Note: the PDK is modified. The flow below ran on IHP SG13G2 with a modified .lib file, in which the cells' delays, pin capacitances and power were randomly rescaled. The results are therefore not those of the original IHP SG13G2. The other PDK files (.lef, .gds, wire RC) are unchanged.

### src/rtl/idu_is_aiq_sched_if.sv
// ALU issue queue scheduler bundle: dispatch handshake, entry status and
// per-entry create/issue strobes.
interface idu_is_aiq_sched_if #(
  parameter int unsigned DEPTH = 8,
  parameter int unsigned IDX_W = $clog2(DEPTH),
  parameter int unsigned CNT_W = $clog2(DEPTH + 1)
);
  logic             dis_vld;
  logic             aiq_full;
  logic             aiq_empty;
  logic [CNT_W-1:0] aiq_entry_cnt;
  logic [DEPTH-1:0] aiq_create_vld;
  logic [IDX_W-1:0] aiq_create_idx;
  logic [DEPTH-1:0] entry_vld;
  logic [DEPTH-1:0] entry_ready;
  logic             alu_issue_ready;
  logic [DEPTH-1:0] aiq_issue_vld;
  logic             is_issue_vld;
  logic [IDX_W-1:0] is_issue_idx;

  // Dispatch / entry array / ALU pipe side
  modport master (
    output dis_vld, entry_vld, entry_ready, alu_issue_ready,
    input  aiq_full, aiq_empty, aiq_entry_cnt, aiq_create_vld, aiq_create_idx,
           aiq_issue_vld, is_issue_vld, is_issue_idx
  );

  // Scheduler side
  modport slave (
    input  dis_vld, entry_vld, entry_ready, alu_issue_ready,
    output aiq_full, aiq_empty, aiq_entry_cnt, aiq_create_vld, aiq_create_idx,
           aiq_issue_vld, is_issue_vld, is_issue_idx
  );
endinterface

### src/rtl/idu_is_aiq_sched.sv
// ALU issue queue allocation/selection controller: lowest-free-entry
// allocation, age-matrix oldest-ready selection, occupancy counter.
module idu_is_aiq_sched #(
  parameter int unsigned DEPTH = 8,
  parameter int unsigned IDX_W = $clog2(DEPTH),
  parameter int unsigned CNT_W = $clog2(DEPTH + 1)
) (
  input  logic                  clk,
  input  logic                  rst_clk,
  input  logic                  rtu_global_flush,
  idu_is_aiq_sched_if.slave     aiq
);

  // age[i][j] = 1 : entry i is older than entry j
  logic [DEPTH-1:0] age [DEPTH];
  logic [CNT_W-1:0] cnt;

  logic             full;
  logic             free_found;
  logic [DEPTH-1:0] free_oh;
  logic [IDX_W-1:0] free_idx;
  logic             create_en;
  logic [DEPTH-1:0] cand;
  logic [DEPTH-1:0] win;
  logic [DEPTH-1:0] older;
  logic [IDX_W-1:0] win_idx;
  logic             issue_en;
  logic [DEPTH-1:0] issue_oh;

  assign full = (cnt == CNT_W'(DEPTH));

  // Pick the lowest-index free entry for the incoming instruction
  always_comb begin
    free_found = 1'b0;
    free_oh    = '0;
    free_idx   = '0;
    for (int unsigned i = 0; i < DEPTH; i++) begin
      if (!aiq.entry_vld[i] && !free_found) begin
        free_found = 1'b1;
        free_oh[i] = 1'b1;
        free_idx   = IDX_W'(i);
      end
    end
    create_en = aiq.dis_vld & ~full & ~rtu_global_flush & free_found;
  end

  // Oldest-ready selection: a candidate wins when no other candidate is older
  always_comb begin
    cand    = aiq.entry_ready & aiq.entry_vld;
    win     = '0;
    win_idx = '0;
    older   = '0;
    for (int unsigned i = 0; i < DEPTH; i++) begin
      older = '0;
      for (int unsigned j = 0; j < DEPTH; j++) begin
        if (j != i) older[j] = age[j][i];
      end
      win[i] = cand[i] & ~|(cand & older);
    end
    for (int unsigned i = 0; i < DEPTH; i++) begin
      if (win[i]) win_idx = win_idx | IDX_W'(i);
    end
    issue_en = aiq.alu_issue_ready & ~rtu_global_flush;
    issue_oh = win & {DEPTH{issue_en}};
  end

  // Age matrix: a newly created entry is younger than every currently valid one
  always_ff @(posedge clk or negedge rst_clk) begin
    if (!rst_clk) begin
      for (int unsigned i = 0; i < DEPTH; i++) age[i] <= '0;
    end else if (rtu_global_flush) begin
      for (int unsigned i = 0; i < DEPTH; i++) age[i] <= '0;
    end else if (create_en) begin
      for (int unsigned j = 0; j < DEPTH; j++) begin
        if (free_oh[j]) age[j] <= '0;
        else            age[j][free_idx] <= aiq.entry_vld[j];
      end
    end
  end

  // Occupancy counter: create and issue in one cycle cancel out
  always_ff @(posedge clk or negedge rst_clk) begin
    if (!rst_clk)              cnt <= '0;
    else if (rtu_global_flush) cnt <= '0;
    else                       cnt <= cnt + CNT_W'(create_en) - CNT_W'(|issue_oh);
  end

  assign aiq.aiq_full       = full;
  assign aiq.aiq_empty      = (cnt == '0);
  assign aiq.aiq_entry_cnt  = cnt;
  assign aiq.aiq_create_vld = free_oh & {DEPTH{create_en}};
  assign aiq.aiq_create_idx = free_idx;
  assign aiq.aiq_issue_vld  = issue_oh;
  assign aiq.is_issue_vld   = |issue_oh;
  assign aiq.is_issue_idx   = win_idx;

  a_create_onehot: assert property (@(posedge clk) disable iff (!rst_clk)
    $onehot0(aiq.aiq_create_vld));
  a_issue_onehot: assert property (@(posedge clk) disable iff (!rst_clk)
    $onehot0(aiq.aiq_issue_vld));
  a_cnt_match: assert property (@(posedge clk) disable iff (!rst_clk)
    int'(cnt) == $countones(aiq.entry_vld));
  a_issue_ready: assert property (@(posedge clk) disable iff (!rst_clk)
    (aiq.aiq_issue_vld & ~aiq.entry_ready) == '0);
  a_create_free: assert property (@(posedge clk) disable iff (!rst_clk)
    (aiq.aiq_create_vld & aiq.entry_vld) == '0);

endmodule

### src/flat_wrapper.sv
// flat-port wrapper written by rule: the top's interface ports become plain ports
module idu_is_aiq_sched_flat 
#(
  parameter int unsigned DEPTH = 8,
  parameter int unsigned IDX_W = $clog2(DEPTH),
  parameter int unsigned CNT_W = $clog2(DEPTH + 1)
)
  (clk, rst_clk, rtu_global_flush, aiq_dis_vld, aiq_entry_vld, aiq_entry_ready, aiq_alu_issue_ready, aiq_aiq_full, aiq_aiq_empty, aiq_aiq_entry_cnt, aiq_aiq_create_vld, aiq_aiq_create_idx, aiq_aiq_issue_vld, aiq_is_issue_vld, aiq_is_issue_idx);
  idu_is_aiq_sched_if #(.DEPTH(DEPTH), .IDX_W(IDX_W), .CNT_W(CNT_W)) aiq_i ();
  input  logic clk;
  input  logic rst_clk;
  input  logic rtu_global_flush;
  input wire logic [$bits(aiq_i.dis_vld)-1:0] aiq_dis_vld;
  input wire logic [$bits(aiq_i.entry_vld)-1:0] aiq_entry_vld;
  input wire logic [$bits(aiq_i.entry_ready)-1:0] aiq_entry_ready;
  input wire logic [$bits(aiq_i.alu_issue_ready)-1:0] aiq_alu_issue_ready;
  output wire logic [$bits(aiq_i.aiq_full)-1:0] aiq_aiq_full;
  output wire logic [$bits(aiq_i.aiq_empty)-1:0] aiq_aiq_empty;
  output wire logic [$bits(aiq_i.aiq_entry_cnt)-1:0] aiq_aiq_entry_cnt;
  output wire logic [$bits(aiq_i.aiq_create_vld)-1:0] aiq_aiq_create_vld;
  output wire logic [$bits(aiq_i.aiq_create_idx)-1:0] aiq_aiq_create_idx;
  output wire logic [$bits(aiq_i.aiq_issue_vld)-1:0] aiq_aiq_issue_vld;
  output wire logic [$bits(aiq_i.is_issue_vld)-1:0] aiq_is_issue_vld;
  output wire logic [$bits(aiq_i.is_issue_idx)-1:0] aiq_is_issue_idx;
  assign aiq_i.dis_vld = aiq_dis_vld;
  assign aiq_i.entry_vld = aiq_entry_vld;
  assign aiq_i.entry_ready = aiq_entry_ready;
  assign aiq_i.alu_issue_ready = aiq_alu_issue_ready;
  assign aiq_aiq_full = aiq_i.aiq_full;
  assign aiq_aiq_empty = aiq_i.aiq_empty;
  assign aiq_aiq_entry_cnt = aiq_i.aiq_entry_cnt;
  assign aiq_aiq_create_vld = aiq_i.aiq_create_vld;
  assign aiq_aiq_create_idx = aiq_i.aiq_create_idx;
  assign aiq_aiq_issue_vld = aiq_i.aiq_issue_vld;
  assign aiq_is_issue_vld = aiq_i.is_issue_vld;
  assign aiq_is_issue_idx = aiq_i.is_issue_idx;
  idu_is_aiq_sched #(.DEPTH(DEPTH), .IDX_W(IDX_W), .CNT_W(CNT_W)) u_core (.clk(clk), .rst_clk(rst_clk), .rtu_global_flush(rtu_global_flush), .aiq(aiq_i));
endmodule
### config.mk
export PLATFORM = ihp-sg13g2
export DESIGN_NAME = idu_is_aiq_sched_flat
export DESIGN_NICKNAME = d
export VERILOG_FILES = /design/src/rtl/idu_is_aiq_sched_if.sv /design/src/rtl/idu_is_aiq_sched.sv /design/src/flat_wrapper.sv
export SDC_FILE = /design/constraint.sdc
export NUM_CORES = 1
export LEC_CHECK = 0
export BUFFER_PORTS_ARGS = -buffer_cell sg13g2_buf_2
export CAP_MARGIN = 0
export CORE_UTILIZATION = 58
export DETAILED_ROUTE_END_ITERATION = 16
export LIB_FILES = /design/modified/sg13g2_stdcell_typ_1p20V_25C.lib
export PLACE_DENSITY = 0.94
export SLEW_MARGIN = 20
export SYNTH_ARGS = -nofsm -noshare
export SYNTH_HDL_FRONTEND = slang
export SYNTH_SLANG_ARGS = --single-unit
export TNS_END_PERCENT = 30
### constraint.sdc
create_clock -name clk -period 1.5 [get_ports clk]
set_input_delay 0.3 -clock clk [delete_from_list [all_inputs] [get_ports clk]]
set_output_delay 0.3 -clock clk [all_outputs]
set_load 0.02 [all_outputs]
### ihp-sg13g2_excerpts/config.mk
# Some lines of ihp-sg13g2/config.mk
# The design's config.mk overrides what is set with ?=.
export DONT_USE_CELLS += \
sg13g2_lgcp_1 \
sg13g2_sighold \
sg13g2_slgcp_1 \
sg13g2_dfrbp_2
export CORE_MARGIN ?= 17.5
export PLACE_DENSITY ?= 0.65
export MIN_ROUTING_LAYER    ?= Metal2
export MAX_ROUTING_LAYER    ?= Metal5
### ihp-sg13g2_excerpts/tech.lef
# Some lines of ihp-sg13g2/lef/sg13g2_tech.lef
LAYER Metal1
  TYPE ROUTING ;
  DIRECTION HORIZONTAL ;
  PITCH 0.42 ;
  WIDTH 0.16 ;
END Metal1
LAYER Metal2
  TYPE ROUTING ;
  DIRECTION VERTICAL ;
  PITCH 0.48 ;
  WIDTH 0.20 ;
END Metal2
LAYER Metal3
  TYPE ROUTING ;
  DIRECTION HORIZONTAL ;
  PITCH 0.42 ;
  WIDTH 0.20 ;
END Metal3
LAYER Metal4
  TYPE ROUTING ;
  DIRECTION VERTICAL ;
  PITCH 0.48 ;
  WIDTH 0.20 ;
END Metal4
LAYER Metal5
  TYPE ROUTING ;
  DIRECTION HORIZONTAL ;
  PITCH 0.42 ;
  WIDTH 0.20 ;
END Metal5
# Some lines of ihp-sg13g2/lef/sg13g2_stdcell.lef
SITE CoreSite
  CLASS CORE ;
  SIZE 0.48 BY 3.78 ;
END CoreSite
### ihp-sg13g2_excerpts/setRC.tcl
# Some lines of ihp-sg13g2/setRC.tcl
# Resistance in kohm and capacitance in pF, per um of wire. Final timing uses extracted values instead.
set_layer_rc -layer Metal2 -resistance 2.53519E-03 -capacitance 1.69121E-04
set_layer_rc -layer Metal3 -resistance 1.54329E-03 -capacitance 1.82832E-04
set_layer_rc -layer Metal4 -resistance 6.31424E-04 -capacitance 1.66454E-04
set_layer_rc -layer Metal5 -resistance 6.84051E-04 -capacitance 8.57431E-05
set_wire_rc -signal -resistance 2.07259E-03 -capacitance 1.73072E-04
set_wire_rc -clock -resistance 2.48603E-03 -capacitance 1.44812E-04
### ihp-sg13g2_excerpts/modified/cells.lib
/* Modified .lib (not the original IHP SG13G2 values) */
/* Excerpt of the modified library that the flow read. Cells: for some kinds of gate, the type with
   the most instances after synthesis (run 1). It also covers part of the worst setup path after
   layout (run 1). Delay tables are given for some arcs of that path, cut to the rows and columns
   near its slews and loads. Of an arc's conditions, only those that set its delay on the path are
   kept. Further tables are examples, with their first few index points only. Other cells,
   attributes and tables are omitted. */
/* /design/modified/sg13g2_stdcell_typ_1p20V_25C.lib (modified) */
library (sg13g2_stdcell_typ_1p20V_25C) {
  delay_model : table_lookup;
  capacitive_load_unit (1,pf);
  leakage_power_unit : "1pW";
  time_unit : "1ns";
  voltage_unit : "1V";
  input_threshold_pct_fall : 50;
  input_threshold_pct_rise : 50;
  nom_voltage : 1.2;
  output_threshold_pct_fall : 50;
  output_threshold_pct_rise : 50;
  slew_lower_threshold_pct_fall : 20;
  slew_lower_threshold_pct_rise : 20;
  slew_upper_threshold_pct_fall : 80;
  slew_upper_threshold_pct_rise : 80;
  power_lut_template (POWER_7x7ds1) {
    variable_1 : input_transition_time;
    variable_2 : total_output_net_capacitance;
  }
  lu_table_template (TIMING_DELAY_7x7ds1) {
    variable_1 : input_net_transition;
    variable_2 : total_output_net_capacitance;
  }
  power_lut_template (passive_POWER_7x1ds1) {
    variable_1 : input_transition_time;
  }
  cell (sg13g2_a21oi_1) {
    area : 9.072;
    cell_leakage_power : 91.5816;
    pin (Y) {
      direction : "output";
      function : "!((A1*A2)+B1)";
      internal_power () {
        related_pin : "B1";
        rise_power (POWER_7x7ds1) {
          index_1 ("0.0186, 0.0966, 0.174");
          index_2 ("0.001, 0.0234, 0.039");
          values ( \
            "0.00315284, 0.00378189, 0.00372386", \
            "0.00306927, 0.00343201, 0.00349954", \
            "0.00328577, 0.00332439, 0.00340805" \
          );
        }
      }
    }
    pin (A1) {
      direction : "input";
      capacitance : 0.00355643;
    }
    pin (A2) {
      direction : "input";
      capacitance : 0.0035984;
    }
    pin (B1) {
      direction : "input";
      capacitance : 0.00339638;
    }
  }
  cell (sg13g2_a22oi_1) {
    area : 10.8486;
    pin (Y) {
      direction : "output";
      function : "!((A1*A2)+(B1*B2))";
      timing () {
        related_pin : "A2";
        timing_sense : negative_unate;
        timing_type : combinational;
        when : "(A1 * B1)";
        cell_fall (TIMING_DELAY_7x7ds1) {
          index_1 ("0.0186, 0.0966, 0.174");
          index_2 ("0.001, 0.0234");
          values ( \
            "0.046447, 0.137618", \
            "0.0754283, 0.173457", \
            "0.0951448, 0.20481" \
          );
        }
      }
    }
    pin (A1) {
      direction : "input";
      capacitance : 0.00366226;
    }
    pin (A2) {
      direction : "input";
      capacitance : 0.00365291;
    }
    pin (B1) {
      direction : "input";
      capacitance : 0.00358469;
    }
    pin (B2) {
      direction : "input";
      capacitance : 0.00355816;
    }
  }
  cell (sg13g2_and2_1) {
    area : 9.072;
    cell_leakage_power : 130.73;
    pin (X) {
      direction : "output";
      function : "(A*B)";
      timing () {
        related_pin : "A";
        timing_sense : positive_unate;
        timing_type : combinational;
        cell_rise (TIMING_DELAY_7x7ds1) {
          index_1 ("0.0186, 0.0966");
          index_2 ("0.0234, 0.039, 0.0648");
          values ( \
            "0.097259, 0.128725, 0.180298", \
            "0.121136, 0.152548, 0.204234" \
          );
        }
      }
    }
    pin (A) {
      direction : "input";
      capacitance : 0.00205947;
    }
    pin (B) {
      direction : "input";
      capacitance : 0.00205426;
    }
  }
  cell (sg13g2_buf_1) {
    area : 7.2576;
    cell_leakage_power : 49.6426;
    pin (X) {
      direction : "output";
      function : "A";
    }
    pin (A) {
      direction : "input";
      capacitance : 0.00194652;
    }
  }
  cell (sg13g2_buf_2) {
    area : 9.072;
    pin (X) {
      direction : "output";
      function : "A";
      timing () {
        related_pin : "A";
        timing_sense : positive_unate;
        timing_type : combinational;
        cell_rise (TIMING_DELAY_7x7ds1) {
          index_1 ("0.0186, 0.0966, 0.174");
          index_2 ("0.001, 0.0468");
          values ( \
            "0.035323, 0.0795073", \
            "0.0589103, 0.103775", \
            "0.0741718, 0.11997" \
          );
        }
      }
    }
    pin (A) {
      direction : "input";
      capacitance : 0.00225256;
    }
  }
  cell (sg13g2_dfrbpq_1) {
    area : 48.9888;
    cell_leakage_power : 362.466;
    pin (Q) {
      direction : "output";
      function : "IQ";
      timing () {
        related_pin : "CLK";
        timing_sense : non_unate;
        timing_type : rising_edge;
        cell_rise (TIMING_DELAY_7x7ds1) {
          index_1 ("0.0186, 0.0966, 0.174");
          index_2 ("0.001, 0.0234, 0.039");
          values ( \
            "0.135991, 0.192754, 0.230439", \
            "0.168678, 0.225941, 0.263727", \
            "0.19101, 0.248168, 0.285944" \
          );
        }
      }
    }
    pin (CLK) {
      direction : "input";
      capacitance : 0.00307434;
      internal_power () {
        rise_power (passive_POWER_7x1ds1) {
          index_1 ("0.0186, 0.0966");
          values ( \
            "0.0167911, 0.016204" \
          );
        }
      }
    }
    pin (D) {
      direction : "input";
      capacitance : 0.00157578;
    }
    pin (RESET_B) {
      direction : "input";
      capacitance : 0.00564619;
    }
    ff (IQ,IQN) {
      clear : "RESET_B'";
      clocked_on : "CLK";
      next_state : "D";
    }
  }
  cell (sg13g2_inv_1) {
    area : 5.4432;
    cell_leakage_power : 37.1719;
    pin (Y) {
      direction : "output";
      function : "!(A)";
      timing () {
        related_pin : "A";
        timing_sense : negative_unate;
        timing_type : combinational;
        cell_fall (TIMING_DELAY_7x7ds1) {
          index_1 ("0.0966, 0.174");
          index_2 ("0.001, 0.0234");
          values ( \
            "0.0234137, 0.0695315", \
            "0.02974, 0.089618" \
          );
        }
      }
    }
    pin (A) {
      direction : "input";
      capacitance : 0.00240866;
    }
  }
  cell (sg13g2_mux2_1) {
    area : 18.144;
    cell_leakage_power : 120.706;
    pin (X) {
      direction : "output";
      function : "(!S*A0)+(S*A1)";
      timing () {
        related_pin : "A0";
        timing_sense : positive_unate;
        timing_type : combinational;
        cell_rise (TIMING_DELAY_7x7ds1) {
          index_1 ("0.0186, 0.0966");
          index_2 ("0.001, 0.0234, 0.039");
          values ( \
            "0.049768, 0.0942547, 0.122218", \
            "0.0721395, 0.116836, 0.14486" \
          );
        }
      }
    }
    pin (A0) {
      direction : "input";
      capacitance : 0.00325324;
    }
    pin (A1) {
      direction : "input";
      capacitance : 0.00337499;
    }
    pin (S) {
      direction : "input";
      capacitance : 0.00590886;
    }
  }
  cell (sg13g2_nand2_1) {
    area : 7.2576;
    cell_leakage_power : 45.4975;
    pin (Y) {
      direction : "output";
      function : "!(A*B)";
      timing () {
        related_pin : "A";
        timing_sense : negative_unate;
        timing_type : combinational;
        cell_rise (TIMING_DELAY_7x7ds1) {
          index_1 ("0.0186, 0.0966");
          index_2 ("0.001, 0.0234, 0.039");
          values ( \
            "0.0131764, 0.050379, 0.0754557", \
            "0.0253492, 0.0751175, 0.101089" \
          );
        }
      }
    }
    pin (A) {
      direction : "input";
      capacitance : 0.0034054;
    }
    pin (B) {
      direction : "input";
      capacitance : 0.00351418;
    }
  }
  cell (sg13g2_nor2_1) {
    area : 7.2576;
    cell_leakage_power : 44.7787;
    pin (Y) {
      direction : "output";
      function : "!(A+B)";
      timing () {
        related_pin : "A";
        timing_sense : negative_unate;
        timing_type : combinational;
        cell_rise (TIMING_DELAY_7x7ds1) {
          index_1 ("0.0186, 0.0966, 0.174");
          index_2 ("0.001, 0.0234");
          values ( \
            "0.0360752, 0.148709", \
            "0.0564251, 0.175474", \
            "0.0674825, 0.198829" \
          );
        }
      }
      internal_power () {
        related_pin : "B";
        rise_power (POWER_7x7ds1) {
          index_1 ("0.0186, 0.0966");
          index_2 ("0.001, 0.0234");
          values ( \
            "0.00236173, 0.00280347", \
            "0.00227354, 0.00253567" \
          );
        }
      }
    }
    pin (A) {
      direction : "input";
      capacitance : 0.00331434;
    }
    pin (B) {
      direction : "input";
      capacitance : 0.00318178;
    }
  }
  cell (sg13g2_o21ai_1) {
    area : 9.072;
    cell_leakage_power : 56.988;
    pin (Y) {
      direction : "output";
      function : "!((A1+A2)*B1)";
      timing () {
        related_pin : "A2";
        timing_sense : negative_unate;
        timing_type : combinational;
        cell_rise (TIMING_DELAY_7x7ds1) {
          index_1 ("0.0186, 0.0966");
          index_2 ("0.001, 0.0234, 0.039");
          values ( \
            "0.0532203, 0.196891, 0.2946", \
            "0.0799866, 0.229313, 0.327342" \
          );
        }
      }
    }
    pin (A1) {
      direction : "input";
      capacitance : 0.00276467;
    }
    pin (A2) {
      direction : "input";
      capacitance : 0.00273929;
    }
    pin (B1) {
      direction : "input";
      capacitance : 0.0026319;
    }
  }
  cell (sg13g2_or3_1) {
    area : 12.7008;
    cell_leakage_power : 53.6461;
    pin (X) {
      direction : "output";
      function : "(A+B+C)";
    }
    pin (A) {
      direction : "input";
      capacitance : 0.00217915;
    }
    pin (B) {
      direction : "input";
      capacitance : 0.00212321;
    }
    pin (C) {
      direction : "input";
      capacitance : 0.00201859;
    }
  }
  cell (sg13g2_or4_1) {
    area : 14.5152;
    pin (X) {
      direction : "output";
      function : "(A+B+C+D)";
      timing () {
        related_pin : "C";
        timing_sense : positive_unate;
        timing_type : combinational;
        cell_fall (TIMING_DELAY_7x7ds1) {
          index_1 ("0.0186, 0.0966");
          index_2 ("0.001, 0.0234");
          values ( \
            "0.176212, 0.26805", \
            "0.203377, 0.295892" \
          );
        }
      }
    }
    pin (A) {
      direction : "input";
      capacitance : 0.00217379;
    }
    pin (B) {
      direction : "input";
      capacitance : 0.00209761;
    }
    pin (C) {
      direction : "input";
      capacitance : 0.00207009;
    }
    pin (D) {
      direction : "input";
      capacitance : 0.00200112;
    }
  }
  cell (sg13g2_xnor2_1) {
    area : 14.5152;
    cell_leakage_power : 107.122;
    pin (Y) {
      direction : "output";
      function : "!(A^B)";
      timing () {
        related_pin : "A";
        timing_sense : non_unate;
        timing_type : combinational;
        cell_rise (TIMING_DELAY_7x7ds1) {
          index_1 ("0.0186, 0.0966, 0.174");
          index_2 ("0.001, 0.0234, 0.039");
          values ( \
            "0.0359014, 0.123034, 0.182389", \
            "0.0540789, 0.144265, 0.20386", \
            "0.0653712, 0.162602, 0.222712" \
          );
        }
      }
    }
    pin (A) {
      direction : "input";
      capacitance : 0.00584666;
    }
    pin (B) {
      direction : "input";
      capacitance : 0.00529184;
    }
  }
}
# results with the modified .lib
# The excerpt's cells in the synthesized netlist (run 1)
[synth_cell_usage]
columns = ["lib_cell", "n", "area_um2"]
rows = [
  ["dfrbpq_1", 60, 2939.3],
  ["nor2_1", 57, 413.7],
  ["a21oi_1", 49, 444.5],
  ["o21ai_1", 39, 353.8],
  ["nand2_1", 35, 254.0],
  ["a22oi_1", 33, 358.0],
  ["and2_1", 21, 190.5],
  ["buf_1", 21, 152.4],
  ["inv_1", 9, 49.0],
  ["buf_2", 6, 54.4],
  ["mux2_1", 5, 90.7],
  ["or3_1", 4, 50.8],
  ["or4_1", 2, 29.0],
  ["xnor2_1", 2, 29.0],
  ["types not in the excerpt (18)", 62, 800.2],
  ["all cells", 405, 6209.4],
]

# Worst setup path after layout (run 1), arc by arc
# Extracted parasitics: loads include the wires, and delays are computed at the effective capacitance, not at the whole load.
[layout_launch]
kind = "input to output"
port_arrival_ns = 0.3000
[layout_arcs]
columns = ["lib_cell", "pins", "edge_in_out", "input_wire_delay_ns", "input_slew_ns", "output_load_pF", "cell_delay_ns", "t_out_ns"]
rows = [
  ["buf_2", "A to X", "rise to rise", 0.0002, 0.0003, 0.0158, 0.0438, 0.3440],
  ["and2_1", "A to X", "rise to rise", 0.0003, 0.0262, 0.0437, 0.1397, 0.4840],
  ["a22oi_1", "A2 to Y", "rise to fall", 0.0005, 0.1320, 0.0096, 0.1241, 0.6086],
  ["and4_1", "A to X", "fall to fall", 0.0002, 0.0846, 0.0073, 0.0792, 0.6880],
  ["or4_1", "C to X", "fall to fall", 0.0001, 0.0258, 0.0102, 0.2166, 0.9046],
  ["o21ai_1", "A2 to Y", "fall to rise", 0.0001, 0.0674, 0.0159, 0.1676, 1.0723],
  ["inv_1", "A to Y", "rise to fall", 0.0004, 0.1705, 0.0027, 0.0340, 1.1067],
  ["buf_2", "A to X", "fall to fall", 0.0000, 0.0238, 0.0235, 0.0588, 1.1656],
]
[layout_capture]
arrival_ns = 1.1659
t_required_ns = 1.2000
path_slack_ns = 0.0341

# results with the modified .lib
==> out/qor.txt, run 1 <==
Number of tap cells added at floorplan: 0
Filler instances: 496
Total routed wirelength: 14700 microns
Antenna diode count: 0
Core Rows: 27
Via count of the first global-routing pass: 3420
Post-layout net count: 519
# setup viols final: 0
Capture point of the critical path: aiq_is_issue_vld
Worst-margin pin slew: 0.498 ns
Startpoint-to-endpoint class of the critical path: primary input to output port
Tightest slew margin relative to the limit: 0.801
Worst r2r path cells: 7
Final worst path period share: 0.977
Max Cap Violations: 0
Post-synthesis cell type count: 32
Cell internal power dissipation: 4.88 mW
Utilization after layout: 0.678
Path type of the worst min-delay path: register to register
Insertion delay to the later sink of the worst-skew pair: 0.19 ns
Per-cell routed wire length: 29.5 microns
Total CTS buffers: 17
Placed cell count: 476
Final antenna-violating net count: 0
Number of I/O pins: 50
Result of the run: complete, but fails checks
Die Footprint: 19200 sq um
Final hold slack: 0.255 ns
Yosys warns: 1
Worst vdd rail ir drop: 0.00996 V
CTS tree: done
Sequential cell area fraction in the yosys report: 0.473
Longest Clk Path Bufs: 2
Terminus of the critical flop-to-flop path: u_core.age[12]
Post-route setup slack: 0.0341 ns
Layout area overhead: 15.0%
Die height: 138 microns
Delay of the slowest cell on the worst path: 0.22 ns
Netlist area before placement: 6210 sq um
Static leakage: 180 nW
Tmin final: 1.47 ns
Fmax: 0.682 GHz
Crit Path Max Fanout: 6
Final instance area: 7150 sq um
GR Overflow Total: 0
Final-report hold violation count: 0
Cell with the largest stage delay on the worst path: sg13g2_or4_1
Number of hold buffers added after CTS: 0
Max Transition Viols Final: 0
Placed instance area: 6660 sq um
Number of max-fanout violations in the final report: 1
Initial standard-cell utilization of the core: 0.590
Net switching fraction of the power: 0.133
#FFs+latches synth: 60
Setup TNS after final layout: 0 ns
Post-DP HPWL: 11600 microns
Reg-to-Reg Start: u_core.aiq.aiq_entry_cnt[0]
Average footprint of a synthesized cell: 15.3 sq um
Non-filler cells in the finished layout: 500
Share of power burned in registers: 0.609
DRC Markers: 0
Crit-path most repeated cell: sg13g2_buf_2
Share of post-route cells with drive strength above 1: 0.166
Worst slack, placed: 0.0146 ns
Root buffer cell: sg13g2_buf_4
Critical path cell sequence: buf_2 > and2_1 > a22oi_1 > and4_1 > or4_1 > o21ai_1 > inv_1 > buf_2
Failing checks: fanout limit
Die span in x: 138 microns
Clock sink count: 60
Setup repair after global routing missed its margin: no
Placeable core area: 10500 sq um
All-layer global routing usage: 0.108
Maximum number of pins on one net before global-route repair: 17
Global-route wire length before repair: 23100 microns
Area used by multi-input combinational logic: 2810 sq um
Sequential cell area: 2940 sq um
Depth of the CTS H-tree: 4
Vias post-DR: 3652
Most used flip-flop cell after synthesis: sg13g2_dfrbpq_1
Syn nets: 426
Switching power summed over all nets: 0.747 mW
Port Buffers: 49
Post-CTS clock slew at the launch and capture registers of the worst setup and hold paths: 0.02 ns
Post-detailed-route via-to-cell ratio: 7.30
Final Power: 5.63 mW
Initial antenna violation count: 0
Worst setup path start: aiq_entry_ready[3]
Power per standard cell area: 788 nW/um^2
Nature of the critical path endpoint: output port
Worst Setup Start Kind: primary input
Required time worst endpoint: 1.20 ns
Worst reg2reg setup slack: 0.17 ns
Clock Skews: 0.00413 ns
Routability congestion estimate: 0.525
Endpoint arrival time on the critical path: 1.17 ns
Number of cells produced by synthesis: 405
Combinational share of power: 0.080
Initial DRC Count: 372
Clk pwr share: 0.310
Number of iterations in the first detailed-routing pass: 4
## critical path, delay by kind of cell
| family | cells | cell delay (ns) |
|---|---|---|
| AO/OA/AOI/OAI | 2 | 0.29 |
| buffers and inverters | 3 | 0.13 |
| AND/OR/NAND/NOR | 3 | 0.44 |
## logic make-up (layout without fill, tap and decap cells)
family / Yosys count / in the layout / synth area share
AO/OA/AOI/OAI: 126 / 126 / 0.197
XOR/XNOR: 2 / 2 / 0.00468
buffers and inverters: 46 / 141 / 0.0763
flip-flops: 60 / 60 / 0.473
multiplexers: 5 / 5 / 0.0146
AND/OR/NAND/NOR: 166 / 166 / 0.234
## cells in the final DEF (no fill, tap or decap), types with 4 or more instances in the layout
cell type / Yosys / routed
sg13g2_a21oi_1: 49 / 49
sg13g2_and2_2: 0 / 5
sg13g2_mux2_1: 5 / 5
sg13g2_inv_1: 9 / 9
sg13g2_nor3_1: 13 / 13
sg13g2_nand3_1: 7 / 7
sg13g2_buf_2: 6 / 51
sg13g2_nor2b_1: 4 / 4
sg13g2_buf_1: 21 / 60
sg13g2_and4_1: 9 / 9
sg13g2_buf_8: 8 / 16
sg13g2_a22oi_1: 33 / 33
sg13g2_buf_4: 2 / 5
sg13g2_nand2_1: 35 / 35
sg13g2_and2_1: 21 / 16
sg13g2_o21ai_1: 39 / 39
sg13g2_or3_1: 4 / 4
sg13g2_dfrbpq_1: 60 / 60
sg13g2_nor2_1: 57 / 57
## sequential cells by signal, indices dropped and copies added, names as in the netlist
name / count
u_core.age: 56
u_core.aiq.aiq_entry_cnt: 4
## timing repair
action | CTS | global route
resized for setup | 1 | 5
endpoints found under the setup margin | 2 | 9
setup buffers | 0 | 3
pin swaps | 1 | 2
## per-layer routing
layer	share of wire	wire, microns	global-route usage	vias up
Metal4	0.12	1740	0.00754	6
Metal1	-	-	-	1660
Metal3	0.42	6160	0.157	310
Metal2	0.46	6800	0.283	1676
Metal5	0.0039	57	0	-
## layout make-up
cell class | instances | share of cell area
clock buffer | 21 | 0.0630
sequential | 60 | 0.411
timing repair buffer | 111 | 0.126
multi-input combinational | 299 | 0.393
inverter | 9 | 0.00686
## cell usage after synthesis (all sizes together) (3+ instances only)
library cell	number	area, sq um
and4	9	131
nor4	3	43.5
a22oi	33	358
nand2	35	254
or3	4	50.8
nand3	7	63.5
dfrbpq	60	2940
mux2	5	90.7
nor2	58	425
inv	9	49.0
and2	21	191
o21ai	39	354
nand2b	3	27.2
buf	37	425
nor3	14	134
nor2b	5	49.0
a21oi	50	459
## power groups by stage
stage | logic [mW] | clock network (mW) | registers, mW
after floorplan | 0.288 | 0 | 3.45
after global placement | 0.422 | 0 | 3.44
after detailed placement | 0.436 | 0 | 3.45
after CTS | 0.438 | 1.75 | 3.43
after global routing | 0.484 | 1.83 | 3.43
final | 0.452 | 1.75 | 3.43
## worst min path at each step
stage | end | startpoint | cells after the start
after detailed placement | u_core.age[23] | u_core.age[23] | 2
after global placement | u_core.age[55] | u_core.age[55] | 2
after floorplan | u_core.age[23] | u_core.age[23] | 2
after global routing | u_core.age[20] | rst_clk | 1
after CTS | u_core.age[47] | u_core.age[47] | 2
final | u_core.age[63] | u_core.age[63] | 2
Power figures use the tool's default switching activity.
==> run 2, diff against run 1 <==
--- a/config.mk
+++ b/config.mk
@@ -6,7 +6,7 @@
 export NUM_CORES = 1
 export LEC_CHECK = 0
 export BUFFER_PORTS_ARGS = -buffer_cell sg13g2_buf_2
-export CAP_MARGIN = 0
+export CORE_ASPECT_RATIO = 1.1
 export CORE_UTILIZATION = 58
 export DETAILED_ROUTE_END_ITERATION = 16
 export LIB_FILES = /design/modified/sg13g2_stdcell_typ_1p20V_25C.lib
# results with the modified .lib
==> run 2 against run 1 <==
- the run still ends with fanout limit unresolved
- clock power hardly changed
- clock-buffer cell count did not move
- hold slack better by 0.0011 ns
- register-to-register slack worse by 0.04 ns
- critical endpoint unchanged
- largest cell class unchanged
- largest power group unchanged
==> out/qor.txt, run 2 (synthesis results as in run 1) <==
Number of tap cells added at floorplan: 0 (unchanged)
Most common cell after layout, fill and taps aside: sg13g2_dfrbpq_1
Fraction of Metal2 tracks used by global routing: 0.304 (+0.0205)
Worst slack, placed: 0.00708 ns (-0.00756 ns)
Tmin final: 1.48 ns (+0.0130 ns)
Nature of the critical path endpoint: output port
Number of I/O pins: 50 (unchanged)
Path type of the worst min-delay path: register to register
Required time worst endpoint: 1.20 ns (about the same)
Max Transition Viols Final: 0 (unchanged)
Worst vdd rail ir drop: 0.00689 V (-31%)
Insertion delay to the later sink of the worst-skew pair: 0.19 ns (about the same)
Post-CTS clock slew at the launch and capture registers of the worst setup and hold paths: 0.02 ns (about the same)
Non-filler cells in the finished layout: 501 (+0.20%)
Number of iterations in the first detailed-routing pass: 5 (+1)
Per-cell routed wire length: 31.3 microns (+5.9%)
Via count of the first global-routing pass: 3445 (+0.73%)
Worst Setup Start Kind: primary input
Post-layout net count: 520 (+0.19%)
Post-detailed-route via-to-cell ratio: 7.40 (+1.2%)
Number of max-fanout violations in the final report: 1 (unchanged)
Clk pwr share: 0.309 (about the same)
Final-report hold violation count: 0 (unchanged)
Share of power burned in registers: 0.609 (about the same)
Power per standard cell area: 787 nW/um^2 (about the same)
Depth of the CTS H-tree: 4 (unchanged)
Final antenna-violating net count: 0 (unchanged)
Setup TNS after final layout: 0 ns (unchanged)
CTS tree: done
Initial standard-cell utilization of the core: 0.596 (+0.00668)
Startpoint-to-endpoint class of the critical path: primary input to output port
Vias post-DR: 3705 (+1.5%)
Routability congestion estimate: 0.499 (-4.8%)
Global-route wire length before repair: 23800 microns (+3.4%)
All-layer global routing usage: 0.114 (+0.00598)
Share of post-route cells with drive strength above 1: 0.166 (-0.000331)
# setup viols final: 0 (unchanged)
Tightest slew margin relative to the limit: 0.826 (+0.0247)
Longest Clk Path Bufs: 2 (unchanged)
Final worst path period share: 0.986 (+0.00869)
Worst-margin pin slew: 0.436 ns (-0.0620 ns)
GR Overflow Total: 0 (unchanged)
Max Cap Violations: 0 (unchanged)
Total CTS buffers: 17 (unchanged)
Failing checks: fanout limit
DRC Markers: 0 (unchanged)
Layout area overhead: 15.3%
Die Footprint: 19200 sq um (about the same)
Total routed wirelength: 15700 microns (+6.2%)
Result of the run: complete, but fails checks
Antenna diode count: 0 (unchanged)
Initial DRC Count: 443 (+19%)
Initial antenna violation count: 0 (unchanged)
Metal3 global-route usage: 0.156 (-0.000918)
Filler instances: 436 (-12%)
Endpoint arrival time on the critical path: 1.18 ns (about the same)
Net switching fraction of the power: 0.134 (+0.000811)
Combinational share of power: 0.082 (+0.002)
Port Buffers: 49 (unchanged)
Flip-flop count of the largest register, all copies and words added: 56 (unchanged)
Global Route Metal4 Usage: 0.0168 (+0.00925)
Top library cells by usage in the layout, fill and taps aside: 59 x sg13g2_dfrbpq_1, 58 x sg13g2_buf_1, 57 x sg13g2_nor2_1
Final hold slack: 0.256 ns (+0.00111 ns)
Fmax: 0.676 GHz (-0.88%)
Clock sink count: 60 (unchanged)
Most congested layer reported by global routing: Metal2
Post-route setup slack: 0.0211 ns (-0.0130 ns)
Switching power summed over all nets: 0.753 mW (+0.76%)
Placeable core area: 10400 sq um (-1.1%)
Placed cell count: 475 (-0.21%)
Die height: 144 microns (+3.6%)
Post-DP HPWL: 11500 microns (-0.68%)
Static leakage: 181 nW (+0.10%)
Cell internal power dissipation: 4.88 mW (about the same)
Crit Path Max Fanout: 8 (+2)
Root buffer cell: sg13g2_buf_4
Register with the most flip-flops: u_core.age
Maximum number of pins on one net before global-route repair: 17 (unchanged)
Clock Skews: 0.00349 ns (-0.000639 ns)
Die span in x: 134 microns (-3.5%)
Core Rows: 28 (+3.7%)
run 2: final timing paths:
kind | from | end | slack (ns) | depth (start not counted)
setup / recovery | aiq_entry_vld[0] | aiq_is_issue_vld | 0.02 | 9
hold / removal | u_core.age[29] | u_core.age[29] | 0.26 | 2
setup reg to reg | u_core.aiq.aiq_entry_cnt[1] | u_core.age[12] | 0.13 | 8
hold reg to reg | u_core.age[29] | u_core.age[29] | 0.26 | 2
max in group asynchronous | rst_clk | u_core.age[33] | 0.89 | 3
min in group asynchronous | rst_clk | u_core.age[38] | 0.28 | 1
run 2: repair_timing:
item | CTS | global route
setup buffers | 0 | 5
resized for setup | 0 | 3
setup endpoints to repair | 0 | 9
hold buffers | 0 | 0
hold endpoints to repair | 0 | 0
run 2: layout make-up:
type / instances / area, sq um / area share
Timing Repair Buffer: 112 / 911 / 0.127
Sequential cell: 60 / 2940 / 0.411
Inverter: 9 / 49.0 / 0.00684
Multi-Input combinational cell: 299 / 2810 / 0.392
Clock buffer: 21 / 450 / 0.0628
run 2: through the flow:
step                 util  cell area (sq um)  power (mW)
floorplan               -               6210        3.73
global placement    0.639               6660        3.87
detailed placement  0.639               6660        3.88
CTS                 0.682               7110        5.61
global route        0.687               7160        5.74
finish              0.687               7160        5.64
run 2: power groups by stage:
stage | clock (mW) | sequential, mW | combinational, mW
6_report | 1.74 | 3.43 | 0.462
5_1_grt | 1.81 | 3.43 | 0.492
4_1_cts | 1.74 | 3.43 | 0.443
3_5_place_dp | 0 | 3.45 | 0.433
3_3_place_gp | 0 | 3.45 | 0.424
2_1_floorplan | 0 | 3.45 | 0.288
run 2: critical path: stages:
cell            delay, ns
sg13g2_buf_2         0.04
sg13g2_and2_1        0.14
sg13g2_a21oi_1       0.11
sg13g2_and4_1        0.10
sg13g2_or4_1         0.24
sg13g2_o21ai_1       0.11
sg13g2_buf_2         0.07
sg13g2_inv_1         0.02
sg13g2_buf_2         0.05
run 2: per-layer routing:
metal | wire, microns | up-vias
Metal5 | 42 | -
Metal4 | 2150 | 17
Metal3 | 6250 | 349
Metal2 | 7220 | 1684
Metal1 | - | 1655
==> run 3, diff against run 2 <==
--- a/config.mk
+++ b/config.mk
@@ -10,8 +10,9 @@
 export CORE_UTILIZATION = 58
 export DETAILED_ROUTE_END_ITERATION = 16
 export LIB_FILES = /design/modified/sg13g2_stdcell_typ_1p20V_25C.lib
-export PLACE_DENSITY = 0.94
-export SLEW_MARGIN = 20
+export PLACE_DENSITY = 0.91
+export RECOVER_POWER = 100
+export SLEW_MARGIN = 40
 export SYNTH_ARGS = -nofsm -noshare
 export SYNTH_HDL_FRONTEND = slang
 export SYNTH_SLANG_ARGS = --single-unit
# results with the modified .lib
==> run 3 against run 2 <==
- register-to-register slack improved by 0.12 ns
- hold slack worse by 0.0091 ns
- flip-flop and latch count stayed put
- critical path depth stayed put
- the run still ends with fanout limit unresolved
- largest cell class unchanged
- non-clock buffer count did not move
- final cell count is the same
- routed wire length decreased by 1.4%
==> out/qor.txt, run 3 (synthesis results as in run 1) <==
Number of max-fanout violations in the final report: 1 (unchanged)
Sequential cell area: 2940 sq um (+0.12%)
Clock Skews: 0.00484 ns (+0.00136 ns)
Worst vdd rail ir drop: 0.00642 V (-6.8%)
Global-route wire length before repair: 23800 microns (-0.21%)
Post-DP HPWL: 11700 microns (+1.9%)
Total CTS buffers: 17 (unchanged)
# setup viols final: 0 (unchanged)
Non-filler cells in the finished layout: 501 (unchanged)
Routability congestion estimate: 0.539 (+8.0%)
Reg-to-Reg Start: u_core.aiq.aiq_entry_cnt[0]
Path type of the worst min-delay path: primary input to register
Static leakage: 175 nW (-2.9%)
Worst setup path start: aiq_entry_vld[0]
Die Footprint: 19200 sq um (unchanged)
Nature of the critical path endpoint: output port
Tightest slew margin relative to the limit: 0.840 (+0.0144)
Filler instances: 478 (+9.6%)
Crit Path Max Fanout: 8 (unchanged)
Worst-margin pin slew: 0.400 ns (-0.0361 ns)
Setup TNS after final layout: 0 ns (unchanged)
Post-CTS clock slew at the launch and capture registers of the worst setup and hold paths: 0.02 ns (about the same)
CTS tree: done
Most common cell after layout, fill and taps aside: sg13g2_buf_1
Initial antenna violation count: 0 (unchanged)
Tmin final: 1.44 ns (-0.0382 ns)
Startpoint of the tightest hold check path: rtu_global_flush
Post-layout net count: 520 (unchanged)
Maximum number of pins on one net before global-route repair: 17 (unchanged)
Register with the most flip-flops: u_core.age
Final Power: 5.64 mW (about the same)
Final-report hold violation count: 0 (unchanged)
Fmax: 0.694 GHz (+2.7%)
Initial DRC Count: 560 (+26%)
Flip-flop count of the largest register, all copies and words added: 56 (unchanged)
Share of post-route cells with drive strength above 1: 0.156 (-0.00998)
Insertion delay to the later sink of the worst-skew pair: 0.19 ns (about the same)
Number of tap cells added at floorplan: 0 (unchanged)
Max Transition Viols Final: 0 (unchanged)
Die span in x: 134 microns (unchanged)
Per-cell routed wire length: 30.8 microns (-1.4%)
Post-detailed-route via-to-cell ratio: 7.23 (-2.3%)
Placeable core area: 10400 sq um (unchanged)
Worst Setup Start Kind: primary input
Number of hold buffers added after CTS: 0 (unchanged)
Top library cells by usage in the layout, fill and taps aside: 64 x sg13g2_buf_1, 57 x sg13g2_nor2_1, 57 x sg13g2_dfrbpq_1
Area used by multi-input combinational logic: 2800 sq um (-0.26%)
Final worst path period share: 0.960 (-0.0255)
Startpoint-to-endpoint class of the critical path: primary input to output port
Depth of the CTS H-tree: 4 (unchanged)
Core Rows: 28 (unchanged)
Final hold slack: 0.247 ns (-0.00907 ns)
Initial standard-cell utilization of the core: 0.596 (unchanged)
Failing checks: fanout limit
Placed cell count: 477 (+0.42%)
Die height: 144 microns (unchanged)
DRC Markers: 0 (unchanged)
Utilization after layout: 0.686 (-0.00139)
Clock sink count: 60 (unchanged)
Root buffer cell: sg13g2_buf_4
Final antenna-violating net count: 0 (unchanged)
Longest Clk Path Bufs: 2 (unchanged)
Number of iterations in the first detailed-routing pass: 5 (unchanged)
Port Buffers: 49 (unchanged)
Via count of the first global-routing pass: 3417 (-0.81%)
Endpoint arrival time on the critical path: 1.14 ns (-0.04 ns)
Result of the run: complete, but fails checks
Vias post-DR: 3621 (-2.3%)
Antenna diode count: 0 (unchanged)
GR Overflow Total: 0 (unchanged)
Required time worst endpoint: 1.20 ns (about the same)
Number of I/O pins: 50 (unchanged)
Max Cap Violations: 0 (unchanged)
Layout area overhead: 15.0%
Power per standard cell area: 789 nW/um^2 (+0.20%)
All-layer global routing usage: 0.114 (+0.000376)
Total routed wirelength: 15400 microns (-1.4%)
## run 3: final timing paths
kind / end / slack, ns / depth (start not counted)
max in group asynchronous: u_core.age[57] / 0.88 / 3
min reg2reg: u_core.age[31] / 0.26 / 2
min: u_core.age[32] / 0.25 / 2
max reg2reg: u_core.age[17] / 0.25 / 9
max: aiq_is_issue_vld / 0.06 / 9
min in group asynchronous: u_core.age[31] / 0.39 / 2
## run 3: metal layers
| layer | up-vias | track usage | routed length [microns] | share of wire |
|---|---|---|---|---|
| Metal1 | 1662 | - | - | - |
| Metal2 | 1638 | 0.309 | 7160 | 0.46 |
| Metal4 | 15 | 0.00702 | 1910 | 0.12 |
| Metal3 | 306 | 0.160 | 6290 | 0.41 |
| Metal5 | - | 0.000379 | 83 | 0.0054 |
## run 3: worst max-delay path: stages
cell	delay, ns
sg13g2_buf_2	0.04
sg13g2_and2_1	0.15
sg13g2_a22oi_1	0.14
sg13g2_and4_1	0.10
sg13g2_or4_1	0.19
sg13g2_o21ai_1	0.09
sg13g2_buf_2	0.06
sg13g2_inv_1	0.02
sg13g2_buf_2	0.05
## run 3: repair_timing
item / CTS / global route
setup endpoints to repair: 0 / 3
resized for setup: 0 / 5
hold endpoints to repair: 0 / 0
setup buffers: 0 / 3
## run 3: area by class of cell
class | instances | share of cell area
Sequential cell | 60 | 0.412
Multi-Input combinational cell | 299 | 0.392
Inverter | 9 | 0.00686
Clock buffer | 21 | 0.0630
Timing Repair Buffer | 112 | 0.126
## run 3: report_power, final
group / internal (mW) / switching, mW
clock: 1.28 / 0.472
combinational: 0.194 / 0.253
sequential: 3.40 / 0.0307
total: 4.88 / 0.756
## run 3: per-stage QoR
step | instance area, sq um | setup slack, ns
global route | 7150 | -0.00408
floorplan | 6210 | 0.129
finish | 7150 | 0.0593
detailed placement | 6670 | 0.0354
CTS | 7120 | 0.0103
global placement | 6670 | 0.0694
